**config.mk**
```make
export PLATFORM = ihp-sg13g2
export DESIGN_NAME = phy_write_sequencer
export DESIGN_NICKNAME = d
export VERILOG_FILES = /design/src/rtl/phy_write_sequencer.sv
export SDC_FILE = /design/constraint.sdc
export NUM_CORES = 1
export LEC_CHECK = 0
export ABC_AREA = 1
export BUFFER_PORTS_ARGS = -buffer_cell sg13g2_buf_2
export CAP_MARGIN = 10
export CORE_MARGIN = 25
export CORE_UTILIZATION = 33
export CTS_CLUSTER_SIZE = 7
export DETAILED_ROUTE_END_ITERATION = 8
export GPL_TIMING_DRIVEN = 0
export PLACE_DENSITY_LB_ADDON = 0.12
export RECOVER_POWER = 100
export SYNTH_ARGS = -nofsm -noshare
export SYNTH_HDL_FRONTEND = slang
export SYNTH_SLANG_ARGS = --single-unit
export TNS_END_PERCENT = 20
```
**constraint.sdc**
```tcl
create_clock -name clk -period 1 [get_ports clk]
set_input_delay 0.2 -clock clk [delete_from_list [all_inputs] [get_ports clk]]
set_output_delay 0.2 -clock clk [all_outputs]
set_load 0.005 [all_outputs]
```
**src/rtl/phy_write_sequencer.sv**
```systemverilog
`default_nettype none
// phy_write_sequencer: pulls one WRITE burst from the Write Buffer into the PHY FIFO, then opens the tCWL-aligned drive window.
// Revision 1.0

module phy_write_sequencer #(
  parameter int MEM_DATAWIDTH = 64,
  parameter int BURST_LENGTH  = 8,
  parameter int CWL           = 12,
  parameter int DRIVE_CYCLES  = 4,
  parameter int TPOST         = 1,
  parameter int ID_W          = 4
) (
  input  logic                                    clk,
  input  logic                                    rst,
  input  logic                                    cmd_valid,
  input  logic [ID_W-1:0]                         cmd_id,
  output logic                                    cmd_ready,
  input  logic                                    buf_valid,
  input  logic [MEM_DATAWIDTH-1:0]                buf_data,
  input  logic [MEM_DATAWIDTH/BURST_LENGTH-1:0]   buf_strb,
  output logic                                    buf_pop,
  output logic                                    inflag,
  output logic [MEM_DATAWIDTH-1:0]                inData,
  output logic [MEM_DATAWIDTH/BURST_LENGTH-1:0]   inStrb,
  output logic                                    outflag,
  output logic                                    wr_done,
  output logic                                    wr_err,
  output logic [ID_W-1:0]                         done_id
);

  localparam int LAST_CYC = CWL + DRIVE_CYCLES + TPOST;
  localparam int CNT_W    = $clog2(LAST_CYC + 1);

  localparam logic [CNT_W-1:0] C_FILL_END  = CNT_W'(BURST_LENGTH);
  localparam logic [CNT_W-1:0] C_WAIT_END  = CNT_W'(CWL - 1);
  localparam logic [CNT_W-1:0] C_DRIVE_END = CNT_W'(CWL + DRIVE_CYCLES - 1);
  localparam logic [CNT_W-1:0] C_POST_END  = CNT_W'(LAST_CYC - 1);
  localparam logic [CNT_W-1:0] C_TERM      = CNT_W'(LAST_CYC);

  generate
    if (CWL < BURST_LENGTH + 1) begin : g_chk_cwl
      $error("phy_write_sequencer: CWL must be at least BURST_LENGTH+1");
    end
    if ((BURST_LENGTH < 1) || ((BURST_LENGTH & (BURST_LENGTH - 1)) != 0)) begin : g_chk_bl
      $error("phy_write_sequencer: BURST_LENGTH must be a power of two");
    end
    if (TPOST < 1) begin : g_chk_tpost
      $error("phy_write_sequencer: TPOST must be at least 1");
    end
  endgenerate

  typedef enum logic [2:0] {
    ST_IDLE  = 3'd0,
    ST_FILL  = 3'd1,
    ST_WAIT  = 3'd2,
    ST_DRIVE = 3'd3,
    ST_POST  = 3'd4
  } state_t;

  state_t           r_state;
  state_t           w_state_nxt;
  logic [CNT_W-1:0] r_cyc;
  logic [CNT_W-1:0] w_cyc_nxt;
  logic [ID_W-1:0]  r_tag;
  logic             r_outflag;
  logic             r_wr_done;
  logic             r_wr_err;
  logic [ID_W-1:0]  r_done_id;
  logic             w_accept;
  logic             w_fin_ok;
  logic             w_fin_err;

  assign cmd_ready = (r_state == ST_IDLE) && !rst;
  assign w_accept  = cmd_valid && cmd_ready;

  // r_cyc holds the cycle number of the burst; cycle 0 is the accept cycle.
  always_comb begin
    w_state_nxt = r_state;
    w_cyc_nxt   = (r_cyc != C_TERM) ? r_cyc + 1'b1 : r_cyc;
    w_fin_ok    = 1'b0;
    w_fin_err   = 1'b0;
    case (r_state)
      ST_IDLE: begin
        w_cyc_nxt = r_cyc;
        if (w_accept) begin
          w_state_nxt = ST_FILL;
          w_cyc_nxt   = CNT_W'(1);
        end
      end
      ST_FILL: begin
        if (!buf_valid) begin
          w_state_nxt = ST_IDLE;
          w_fin_err   = 1'b1;
        end else if (r_cyc == C_FILL_END) begin
          w_state_nxt = (CWL == BURST_LENGTH + 1) ? ST_DRIVE : ST_WAIT;
        end
      end
      ST_WAIT: begin
        if (r_cyc == C_WAIT_END) w_state_nxt = ST_DRIVE;
      end
      ST_DRIVE: begin
        if (r_cyc == C_DRIVE_END) w_state_nxt = ST_POST;
      end
      ST_POST: begin
        if (r_cyc == C_POST_END) begin
          w_state_nxt = ST_IDLE;
          w_fin_ok    = 1'b1;
        end
      end
      default: w_state_nxt = ST_IDLE;
    endcase
  end

  always_ff @(posedge clk or posedge rst) begin
    if (rst) begin
      r_state   <= ST_IDLE;
      r_cyc     <= '0;
      r_tag     <= '0;
      r_outflag <= 1'b0;
      r_wr_done <= 1'b0;
      r_wr_err  <= 1'b0;
      r_done_id <= '0;
    end else begin
      r_state   <= w_state_nxt;
      r_cyc     <= w_cyc_nxt;
      r_outflag <= (w_state_nxt == ST_DRIVE);
      r_wr_done <= w_fin_ok || w_fin_err;
      r_wr_err  <= w_fin_err;
      if (w_accept) r_tag <= cmd_id;
      if (w_fin_ok || w_fin_err) r_done_id <= r_tag;
    end
  end

  assign inflag  = (r_state == ST_FILL);
  assign buf_pop = inflag && buf_valid;
  assign inData  = buf_data;
  assign inStrb  = buf_strb;
  assign outflag = r_outflag;
  assign wr_done = r_wr_done;
  assign wr_err  = r_wr_err;
  assign done_id = r_done_id;

endmodule

`default_nettype wire

```
=== Word level (Yosys, flattened, before mapping) ===
Cells that the tools add are included.
W data, S select, Z words.

* Logic and storage cells: 41
* Input bits: 80
* Output and inout bits: 82
* Register bits after elaboration: 19

* Eq/ne operators: 11
* $add $sub $neg: 1
* Reduce and logical (&&, ||, !) cells: 8
* Muxes and demuxes: 14

{| class="wikitable"
|+ Operator list
! operator !! number
|-
| $mux W3 || 6
|-
| $eq A5 B4 Y1 const B || 3
|-
| $mux W5 || 3
|-
| $pmux W3 S5 || 1
|-
| $eq A3 B2 Y1 const B || 3
|-
| $add A5 B1 Y5 const B || 1
|-
| $eq A5 B5 Y1 const B || 1
|-
| $ne A5 B5 Y1 const B || 1
|-
| $mux W1 || 4
|-
| $eq A3 B1 Y1 const B || 1
|-
| $eq A3 B3 Y1 const B || 1
|-
| $logic_and A1 B1 Y1 || 3
|-
| $logic_not A3 Y1 || 1
|-
| $ne A2 B2 Y1 const B || 1
|-
| $reduce_and A2 Y1 || 1
|-
| $reduce_bool A2 Y1 || 1
|-
| $logic_not A1 Y1 || 1
|-
| $logic_or A1 B1 Y1 || 1
|}

=== Logic depth before layout (Yosys ltp) ===
Gate-level depths: netlist of run 1.

* Depth in word-level cells: 6
* Depth in mapped cells: 7
* Gate-level depth less buffers: 7

=== Least setup slack after synthesis of run 1 ===
Ideal clock, no wire load.

* Path type: input port to flip-flop
* Start point: input rst
* End point: register r_outflag (netlist: outflag)
* Cell stages on the path: 6
* Buffers on the path: 1
* Arrival: 0.926 ns
* Setup slack: -0.044 ns
* Cell sequence: inv_1 nand4_1 buf_2 nand2_2 nor2_2 nor2_2

* Cells in the longest elaborated chain, start to end: 6

{| class="wikitable"
|+ RTL lines
! item !! RTL line !! RTL
|-
| from (decl) || 14 || <nowiki>input logic rst,</nowiki>
|-
| $logic_not A1 Y1 (no line) || - ||
|-
| $logic_and A1 B1 Y1 || 73 || <nowiki>assign cmd_ready = (r_state == ST_IDLE) && !rst;</nowiki>
|-
| $logic_and A1 B1 Y1 || 74 || <nowiki>assign w_accept = cmd_valid && cmd_ready;</nowiki>
|-
| $mux W3 || 85 || <nowiki>if (w_accept) begin</nowiki>
|-
| $pmux W3 S5 || 82 || <nowiki>case (r_state)</nowiki>
|-
| $eq A3 B2 Y1 || 126 || <nowiki>r_outflag <= (w_state_nxt == ST_DRIVE);</nowiki>
|-
| to (signal assigned) || 126 ||
|-
| to (decl) || 65 || <nowiki>logic r_outflag;</nowiki>
|}

No other way between the ends.
A chain may end at the register's enable or synchronous reset.

=== Final worst setup path of run 1 ===
* Start point: register r_state[0]
* End point: output cmd_ready

* Cells in the longest elaborated chain, start to end: 2

{| class="wikitable"
|+ RTL lines
! item !! RTL line !! RTL
|-
| from (decl) || 60 || <nowiki>state_t r_state;</nowiki>
|-
| from (signal assigned) || 124 || <nowiki>r_state <= w_state_nxt;</nowiki>
|-
| $logic_not A3 Y1 || 73 ||
|-
| $logic_and A1 B1 Y1 || 73 ||
|-
| to (decl) || 17 || <nowiki>output logic cmd_ready,</nowiki>
|}

No other way between the ends.

==> results of run 1 <==
report_power, final:
part,internal [uW],switching [uW],total [uW]
Sequential,1420,137,1560
Combinational,342,416,758
Clock,187,171,358
Total,1950,724,2670
synthesized netlist by cell type:
library cell  number  area (sq um)
buf_1             72           523
nand2_1           34           247
dfrbpq_1          19           931
inv_1             15          81.6
nand3_1           10          90.7
nand2_2            9          98.0
nor2_2             7          76.2
o21ai_1            7          63.5
nor2_1             4          29.0
nor3_2             4          65.3
inv_4              3          32.7
nor3_1             3          27.2
a21oi_1            2          18.1
nand2b_2           2          29.0
buf_2              1          9.07
nand2b_1           1          9.07
nand4_1            1          10.9
how the worst max path moves through the flow:
stage	to	cells after the start	slack, ns
2_1_floorplan	outflag$_DFF_PP0_	6	0.14
3_3_place_gp	outflag$_DFF_PP0_	7	-0.09
3_5_place_dp	outflag$_DFF_PP0_	9	-0.21
4_1_cts	cmd_ready	4	0.002
5_1_grt	cmd_ready	4	-0.003
6_report	cmd_ready	4	0.06
critical path, cell delays in order, from the launching register on:
cell and delay (ns):
dfrbpq_2 0.22, nor2_2 0.09, nand2_2 0.08, nor2_1 0.06, buf_2 0.09
cell families (layout without fill, tap and decap cells):
family	Yosys count	after routing
buf+inv	91	192
flops	19	19
simple gates	75	75
compound gates	9	9
metal layers:
layer   up-vias  part of all wire, %  track usage (%)
Metal1      743                    -                -
Metal2      571                   37             11.0
Metal3        4                   63             14.4
Metal4        0                 0.16                0
Metal5        -                    0                0
sequential cells by signal, summed over array words and instances, names as in the netlist:
register,flops
r_cyc,5
done_id,4
r_tag,4
r_state,3
outflag,1
wr_done,1
wr_err,1
metrics by stage:
step / hold WS, ns / area [sq um] / std cells
2_1_floorplan: 0.266 / 2340 / 194
3_3_place_gp: 0.274 / 3150 / 283
3_5_place_dp: 0.277 / 3180 / 287
4_1_cts: 0.174 / 3270 / 293
5_1_grt: 0.177 / 3130 / 295
6_report: 0.181 / 3130 / 295
layout make-up:
type / instances / area [sq um] / area share, %
inverters: 18 / 116 / 3.71
clock inverters: 1 / 5.44 / 0.174
clock buffers: 5 / 72.6 / 2.32
multi-input cells: 84 / 760 / 24.3
repair buffers: 95 / 708 / 22.6
flip-flops and latches: 19 / 936 / 29.9
plain buffers: 73 / 530 / 16.9
repair_timing:
| action | CTS | global route |
|---|---|---|
| pin swaps | 0 | 1 |
| setup endpoints to repair | 3 | 4 |
| gates resized for setup | 4 | 3 |
| setup buffers | 0 | 2 |
| hold buffers | 0 | 0 |
==> results.toml, run 1 <==
[worst_setup_path]
r2r_start = "r_state[0]$_DFF_PP0_"
critPathMaxFanout = 5
crit_arrival_ns = 0.74
r2r_cells = 7
r2r_slack_ns = 0.10
crit_start = "r_state[0]$_DFF_PP0_"
crit_path_end_kind = "primary output"
worstSetupPathType = "flip-flop to primary output"
worst_setup_path_start_kind = "flip-flop"
regToRegEndpoint = "outflag$_DFF_PP0_"
worstPathRequired_ns = 0.80

[status]
status = "finished, final reports clean"

[drt]
wl_per_cell_um = 29.3
route.detailed.drc = 0
routed_wl_um = 8630
antenna_left = 0
drt_pass1_iterations = 4
vias = 1318
dr_wl_metal3_um = 5450
viasPerCell = 4.47
wl_metal4_um = 14
metal2Wirelength_um = 3170
dr.first_iter.drc_count = 38

[hold_path]
min_to = "r_tag[2]$_DFFE_PP0P_"
hold_class = "primary input to flip-flop"
min_path_cells = 3
min_from = "cmd_id[2]"

[cells_and_area]
finalNetCount = 376
final_common_cell = "buf_1"
area_growth_pct = 33.6
drive_gt1_share_pct = 14.2
layout_common_cells = "158 x buf_1, 36 x nand2_1, 16 x dfrbpq_1"
antenna_cells = 0
final_util_pct = 47.2
fillCellCount = 463

[sta]
hold_viol = 0
fin_ws_ns = 0.0645
setup_viol = 0
fanout_violations = 0
finClkSkew_ns = 0.00732
maxSlewHeadroom_pct = 91.6
fin_crit_sh_pct = 93.5
slew_viol_final = 0
tightest_slew_ns = 0.212
fin_setup_tns_ns = 0
max_freq_mhz = 1070
post-route-min-period_ns = 0.935

[yosys]
postSynthCellCount = 194
synth_comb_area_leader = "simple AND/OR/NAND/NOR gates"
syn_nets = 274
synth_compound_area_share_pct = 3.49
synth_cell_types = 17
synth.avg_cell_area_sq_um = 12.1
yosysSeqAreaShare_pct = 39.8
yosys.area_share.simple_pct = 29.1
ys_seq_elements = 19
synthMuxAreaShare_pct = 0
synth-xor-area-share_pct = 0
post_synth_instance_area_sq_um = 2340
yosysWarningCount = 1

[global_routing]
overflow = 0
track_usage_pct = 6.47
grt_max_degree = 9
grt_pass1_vias = 1468
grt_pass1_wl_um = 11700
antenna_found_initial = 0

[flow_run]
maxCapViolCount = 0

[power]
power_uw = 2670
p_leak_uw = 0.225
power_density_nw_per_um2 = 855
ir_drop_mv = 25.7

[clocking]
htreeDepth = 2
clk_pin_slew_ns = 0.04
cts_tree = "done"
clkSinkCount = 19
cts_made_buffers = 5
clk_path_buf_depth = 2
cts_root_buf = "buf_4"
clock_latency_ns = 0.19

[die]
die_h_um = 134
die_w_um = 134
die-area_sq_um = 18000
core_area_sq_um = 6630
nWellTaps = 0
std_cell_rows = 21
ioPinCount = 162
initial_core_util_pct = 35.3

[place]
finalWeightedCongestion = 0.691
numPortBuffers = 89
dp_hpwl_um = 7930
place_worst_setup_slack_ns = -0.206
(Power assumes the default switching activity.)
==> run 2: changes to the inputs <==
==> constraint.sdc (replaced) <==
create_clock -name clk -period 1 [get_ports clk]
set_input_delay 0 -clock clk [delete_from_list [all_inputs] [get_ports clk]]
set_output_delay 0 -clock clk [all_outputs]
set_load 0.005 [all_outputs]
==> results.toml, run 2 (synthesized netlist as in run 1, its figures left out) <==
[sta]
whs_ns = 0.0500
hold_viol = 0
tightest_slew_ns = 0.225
max_freq_mhz = 1090
setup_viol = 0
fanout_violations = 0
slew_viol_final = 0
fin_setup_tns_ns = 0
maxSlewHeadroom_pct = 91.0
fin_crit_sh_pct = 91.7
finClkSkew_ns = 0.00560
post-route-min-period_ns = 0.917
rsz0062_at_grt = "false"

[global_routing]
track_usage_pct = 6.47
overflow = 0
grt_max_degree = 9
grt_pass1_vias = 1522
grt_pass1_wl_um = 11900
antenna_found_initial = 0

[clocking]
clk_path_buf_depth = 2
cts_made_buffers = 5
clk_pin_slew_ns = 0.04
cts_tree = "done"
clock_latency_ns = 0.19
htreeDepth = 2
clkSinkCount = 19
cts_root_buf = "buf_4"

[worst_setup_path]
cpPeakStageDelay_ns = 0.24
cp_cell_sequence = "nor2_2, nand4_1, buf_2, buf_2, nand2_2, nor2_2, nor2_2"
worst_setup_path_start_kind = "flip-flop"
slowest_stage = "dfrbpq_1"
cp_num_buf_inv = 2
r2r_start = "r_state[0]$_DFF_PP0_"
cp-endpoint = "outflag$_DFF_PP0_"
crit_cells = 7
r2r_cells = 7
crit_family = "simple AND/OR/NAND/NOR gates"
crit_arrival_ns = 0.99
regToRegEndpoint = "outflag$_DFF_PP0_"
r2r_slack_ns = 0.08
crit_start = "r_state[0]$_DFF_PP0_"
worstSetupPathType = "flip-flop to flip-flop"
critPathMaxFanout = 8
crit_path_end_kind = "flip-flop"
worstPathRequired_ns = 1.07
cpMostUsedCell = "nor2_2"

[die]
std_cell_rows = 21
die-area_sq_um = 18000
die_h_um = 134
nWellTaps = 0
core_area_sq_um = 6630
initial_core_util_pct = 35.3
ioPinCount = 162
die_w_um = 134

[place]
dp.cells = 287
postPlaceCellArea_sq_um = 3180
dp_hpwl_um = 7920
numPortBuffers = 89
finalWeightedCongestion = 0.684

[drt]
vias = 1351
routed_wl_um = 8620
wl_per_cell_um = 29.0
dr.first_iter.drc_count = 15
viasPerCell = 4.55
antenna_left = 0
route.detailed.drc = 0
drt_pass1_iterations = 4

[power]
power_density_nw_per_um2 = 838
ir_drop_mv = 4.72
p_leak_uw = 0.226

[cells_and_area]
largest_register = "r_cyc"
largest_reg_flops = 5
fillCellCount = 455
finalNetCount = 378
antenna_cells = 0
layout_common_cells = "157 x buf_1, 34 x nand2_1, 19 x dfrbpq_1"
design_area_sq_um = 3170
drive_gt1_share_pct = 13.1
final_util_pct = 47.9
finalNonFillerCells = 297
area_growth_pct = 35.6
final_common_cell = "buf_1"

[status]
status = "finished, final reports clean"

[flow_run]
maxCapViolCount = 0

[hold_path]
hold_class = "primary input to flip-flop"
min_from = "buf_valid"
## run 2: cell types whose count changed in the layout (fill, tap and decap cells not counted), sizes merged
cell / change
dlygate4sd3: +4
buf: -2
## run 2: where the power goes
part	internal [uW]	total (uW)	switching (uW)
clock network	187	357	171
registers	1420	1550	137
logic	337	748	411
total	1940	2660	719
## run 2: area by class of cell
type	instances	area [sq um]	area share, %
clock buffers	5	72.6	2.29
clock inverters	1	5.44	0.172
plain buffers	73	532	16.8
repair buffers	97	755	23.8
inverters	18	114	3.60
flip-flops and latches	19	931	29.3
multi-input cells	84	764	24.1
## run 2: through the flow
step	power (uW)	worst slack, ns
6_report	2660	0.0833
5_1_grt	2860	0.00672
4_1_cts	2750	0.0154
3_5_place_dp	2380	-0.0314
3_3_place_gp	2370	-0.132
2_1_floorplan	2030	0.156
## run 2: per-layer routing
metal	routed length [um]	vias up	GRT usage, %	share of wire (%)
Metal5	0	-	0	0
Metal4	30	0	0	0.35
Metal3	5440	7	14.5	63
Metal2	3150	594	10.8	37
Metal1	-	750	-	-
## run 2: worst min-delay path, stage by stage
cell and delay (ns):
buf_2 0.06, inv_1 0.04, nand2_2 0.07, inv_1 0.03
## run 2: worst min-delay path by stage
stage | endpoint | slack (ns) | cells after the start
floorplan | cmd_ready | 0.03 | 1
global placement | inData[8] | 0.12 | 2
detailed placement | inData[45] | 0.12 | 2
CTS | wr_err$_DFF_PP0_ | 0.05 | 4
global route | wr_err$_DFF_PP0_ | 0.06 | 4
finish | wr_err$_DFF_PP0_ | 0.05 | 4
## run 2: timing repair
action,in CTS,in global routing
endpoints found under the hold margin,4,0
hold buffers,4,0
resized for setup,0,1
setup endpoints to repair,0,3
setup buffers,0,0
==> run 3: changes to the inputs <==
--- a/config.mk
+++ b/config.mk
@@ -8,8 +8,10 @@
 export ABC_AREA = 1
 export BUFFER_PORTS_ARGS = -buffer_cell sg13g2_buf_2
 export CAP_MARGIN = 10
+export CELL_PAD_IN_SITES_DETAIL_PLACEMENT = 1
+export CELL_PAD_IN_SITES_GLOBAL_PLACEMENT = 2
 export CORE_MARGIN = 25
-export CORE_UTILIZATION = 33
+export CORE_UTILIZATION = 19
 export CTS_CLUSTER_SIZE = 7
 export DETAILED_ROUTE_END_ITERATION = 8
 export GPL_TIMING_DRIVEN = 0
==> constraint.sdc (replaced) <==
create_clock -name clk -period 1.1 [get_ports clk]
set_input_delay 0 -clock clk [delete_from_list [all_inputs] [get_ports clk]]
set_output_delay 0 -clock clk [all_outputs]
set_load 0.005 [all_outputs]
==> results.toml, run 3 (synthesized netlist as in run 1, its figures left out) <==
[cells_and_area]
final_common_cell = "buf_1"
area_growth_pct = 35.4
largest_reg_flops = 5
largest_register = "r_cyc"
layout_common_cells = "157 x buf_1, 35 x nand2_1, 19 x dfrbpq_1"
antenna_cells = 0
drive_gt1_share_pct = 12.8
finalNetCount = 378
finalNonFillerCells = 297
final_util_pct = 27.1

[sta]
fin_crit_sh_pct = 85.8
rsz0062_at_grt = "false"
hold_viol = 0
post-route-min-period_ns = 0.944
fanout_violations = 0
tightest_slew_ns = 0.237
maxSlewHeadroom_pct = 90.5
max_freq_mhz = 1060
slew_viol_final = 0
whs_ns = 0.0977
setup_viol = 0
fin_setup_tns_ns = 0
finClkSkew_ns = 0.00541

[flow_run]
maxCapViolCount = 0

[power]
power_density_nw_per_um2 = 773
p_leak_uw = 0.510
ir_drop_mv = 7.63

[drt]
antenna_left = 0
vias = 1323
dr.first_iter.drc_count = 35
routed_wl_um = 9520
route.detailed.drc = 0
viasPerCell = 4.45
drt_pass1_iterations = 4
wl_per_cell_um = 32.1

[clocking]
htreeDepth = 2
cts_tree = "done"
clk_path_buf_depth = 2
clock_latency_ns = 0.19
clk_pin_slew_ns = 0.04
cts_made_buffers = 5
cts_root_buf = "buf_4"
postCtsSetupRepairBufs = 0
clkSinkCount = 19

[worst_setup_path]
crit_path_end_kind = "flip-flop"
worstSetupPathType = "flip-flop to flip-flop"
cp_cell_sequence = "inv_1, nand4_1, buf_1, buf_2, nand2_2, nor2_2, nor2_2"
crit_family = "buffers and inverters"
cpPeakStageDelay_ns = 0.28
worstPathRequired_ns = 1.17
r2r_slack_ns = 0.16
cpMostUsedCell = "nor2_2"
crit_arrival_ns = 1.02
critPathMaxFanout = 8
cp_num_buf_inv = 3
worst_setup_path_start_kind = "flip-flop"
slowest_stage = "dfrbpq_1"

[die]
initial_core_util_pct = 20.0
nWellTaps = 0
std_cell_rows = 28
die-area_sq_um = 25900
die_w_um = 161
core_area_sq_um = 11700
ioPinCount = 162
die_h_um = 161

[place]
finalWeightedCongestion = 0.649
dp.cells = 287
numPortBuffers = 89
dp_hpwl_um = 8720

[global_routing]
antenna_found_initial = 0
overflow = 0
grt_max_degree = 9
grt_pass1_wl_um = 13100
track_usage_pct = 4.85
grt_pass1_vias = 1517

[status]
status = "finished, final reports clean"

[hold_path]
hold_class = "primary input to async pin"
-- run 3: cell count changes in the layout (fill, tap and decap cells not counted) --
cell | previous run | this run
nand2_2 | 9 | 8
nand2_1 | 34 | 35
-- run 3: timing repair --
| action | in CTS | in global routing |
|---|---|---|
| setup endpoints to repair | 0 | 1 |
| endpoints found under the hold margin | 4 | 0 |
| gates resized for setup | 0 | 1 |
| hold buffers | 4 | 0 |
-- run 3: path summary, 6_finish.rpt --
kind | from | to | depth (start not counted)
worst max-delay path | r_state[1]$_DFF_PP0_ | outflag$_DFF_PP0_ | 7
worst min register to register | r_tag[2]$_DFFE_PP0P_ | r_tag[2]$_DFFE_PP0P_ | 2
worst max register to register | r_state[1]$_DFF_PP0_ | outflag$_DFF_PP0_ | 7
max in group asynchronous | rst | done_id[2]$_DFFE_PP0P_ | 4
worst min-delay path | rst | r_state[1]$_DFF_PP0_ | 2
min in group clk | buf_valid | wr_err$_DFF_PP0_ | 4
-- run 3: final cells by class --
class | instances | area (sq um)
repair buffers | 97 | 757
flip-flops and latches | 19 | 931
inverters | 18 | 114
multi-input cells | 84 | 760
clock buffers | 5 | 72.6
fillers | 967 | 8510
clock inverters | 1 | 5.44
plain buffers | 73 | 530
-- run 3: metal layers --
metal	routed length, um	global-route usage [%]	up-vias	part of all wire, %
Metal1	-	-	745	-
Metal2	5750	13.1	576	60
Metal3	3740	7.01	2	39
Metal4	31	0	0	0.33
Metal5	0	0	-	0
-- run 3: per-stage QoR --
| stage | setup WS (ns) | instance area (sq um) | power, uW |
|---|---|---|---|
| floorplan | 0.256 | 2340 | 1840 |
| global placement | -0.0988 | 3150 | 2200 |
| detailed placement | -0.0278 | 3180 | 2200 |
| CTS | 0.0758 | 3320 | 2550 |
| global route | 0.0465 | 3170 | 2630 |
| finish | 0.156 | 3170 | 2450 |
-- run 3: power by group --
group	internal, uW	switching, uW
clock	170	158
sequential	1290	136
combinational	306	393
total	1760	687
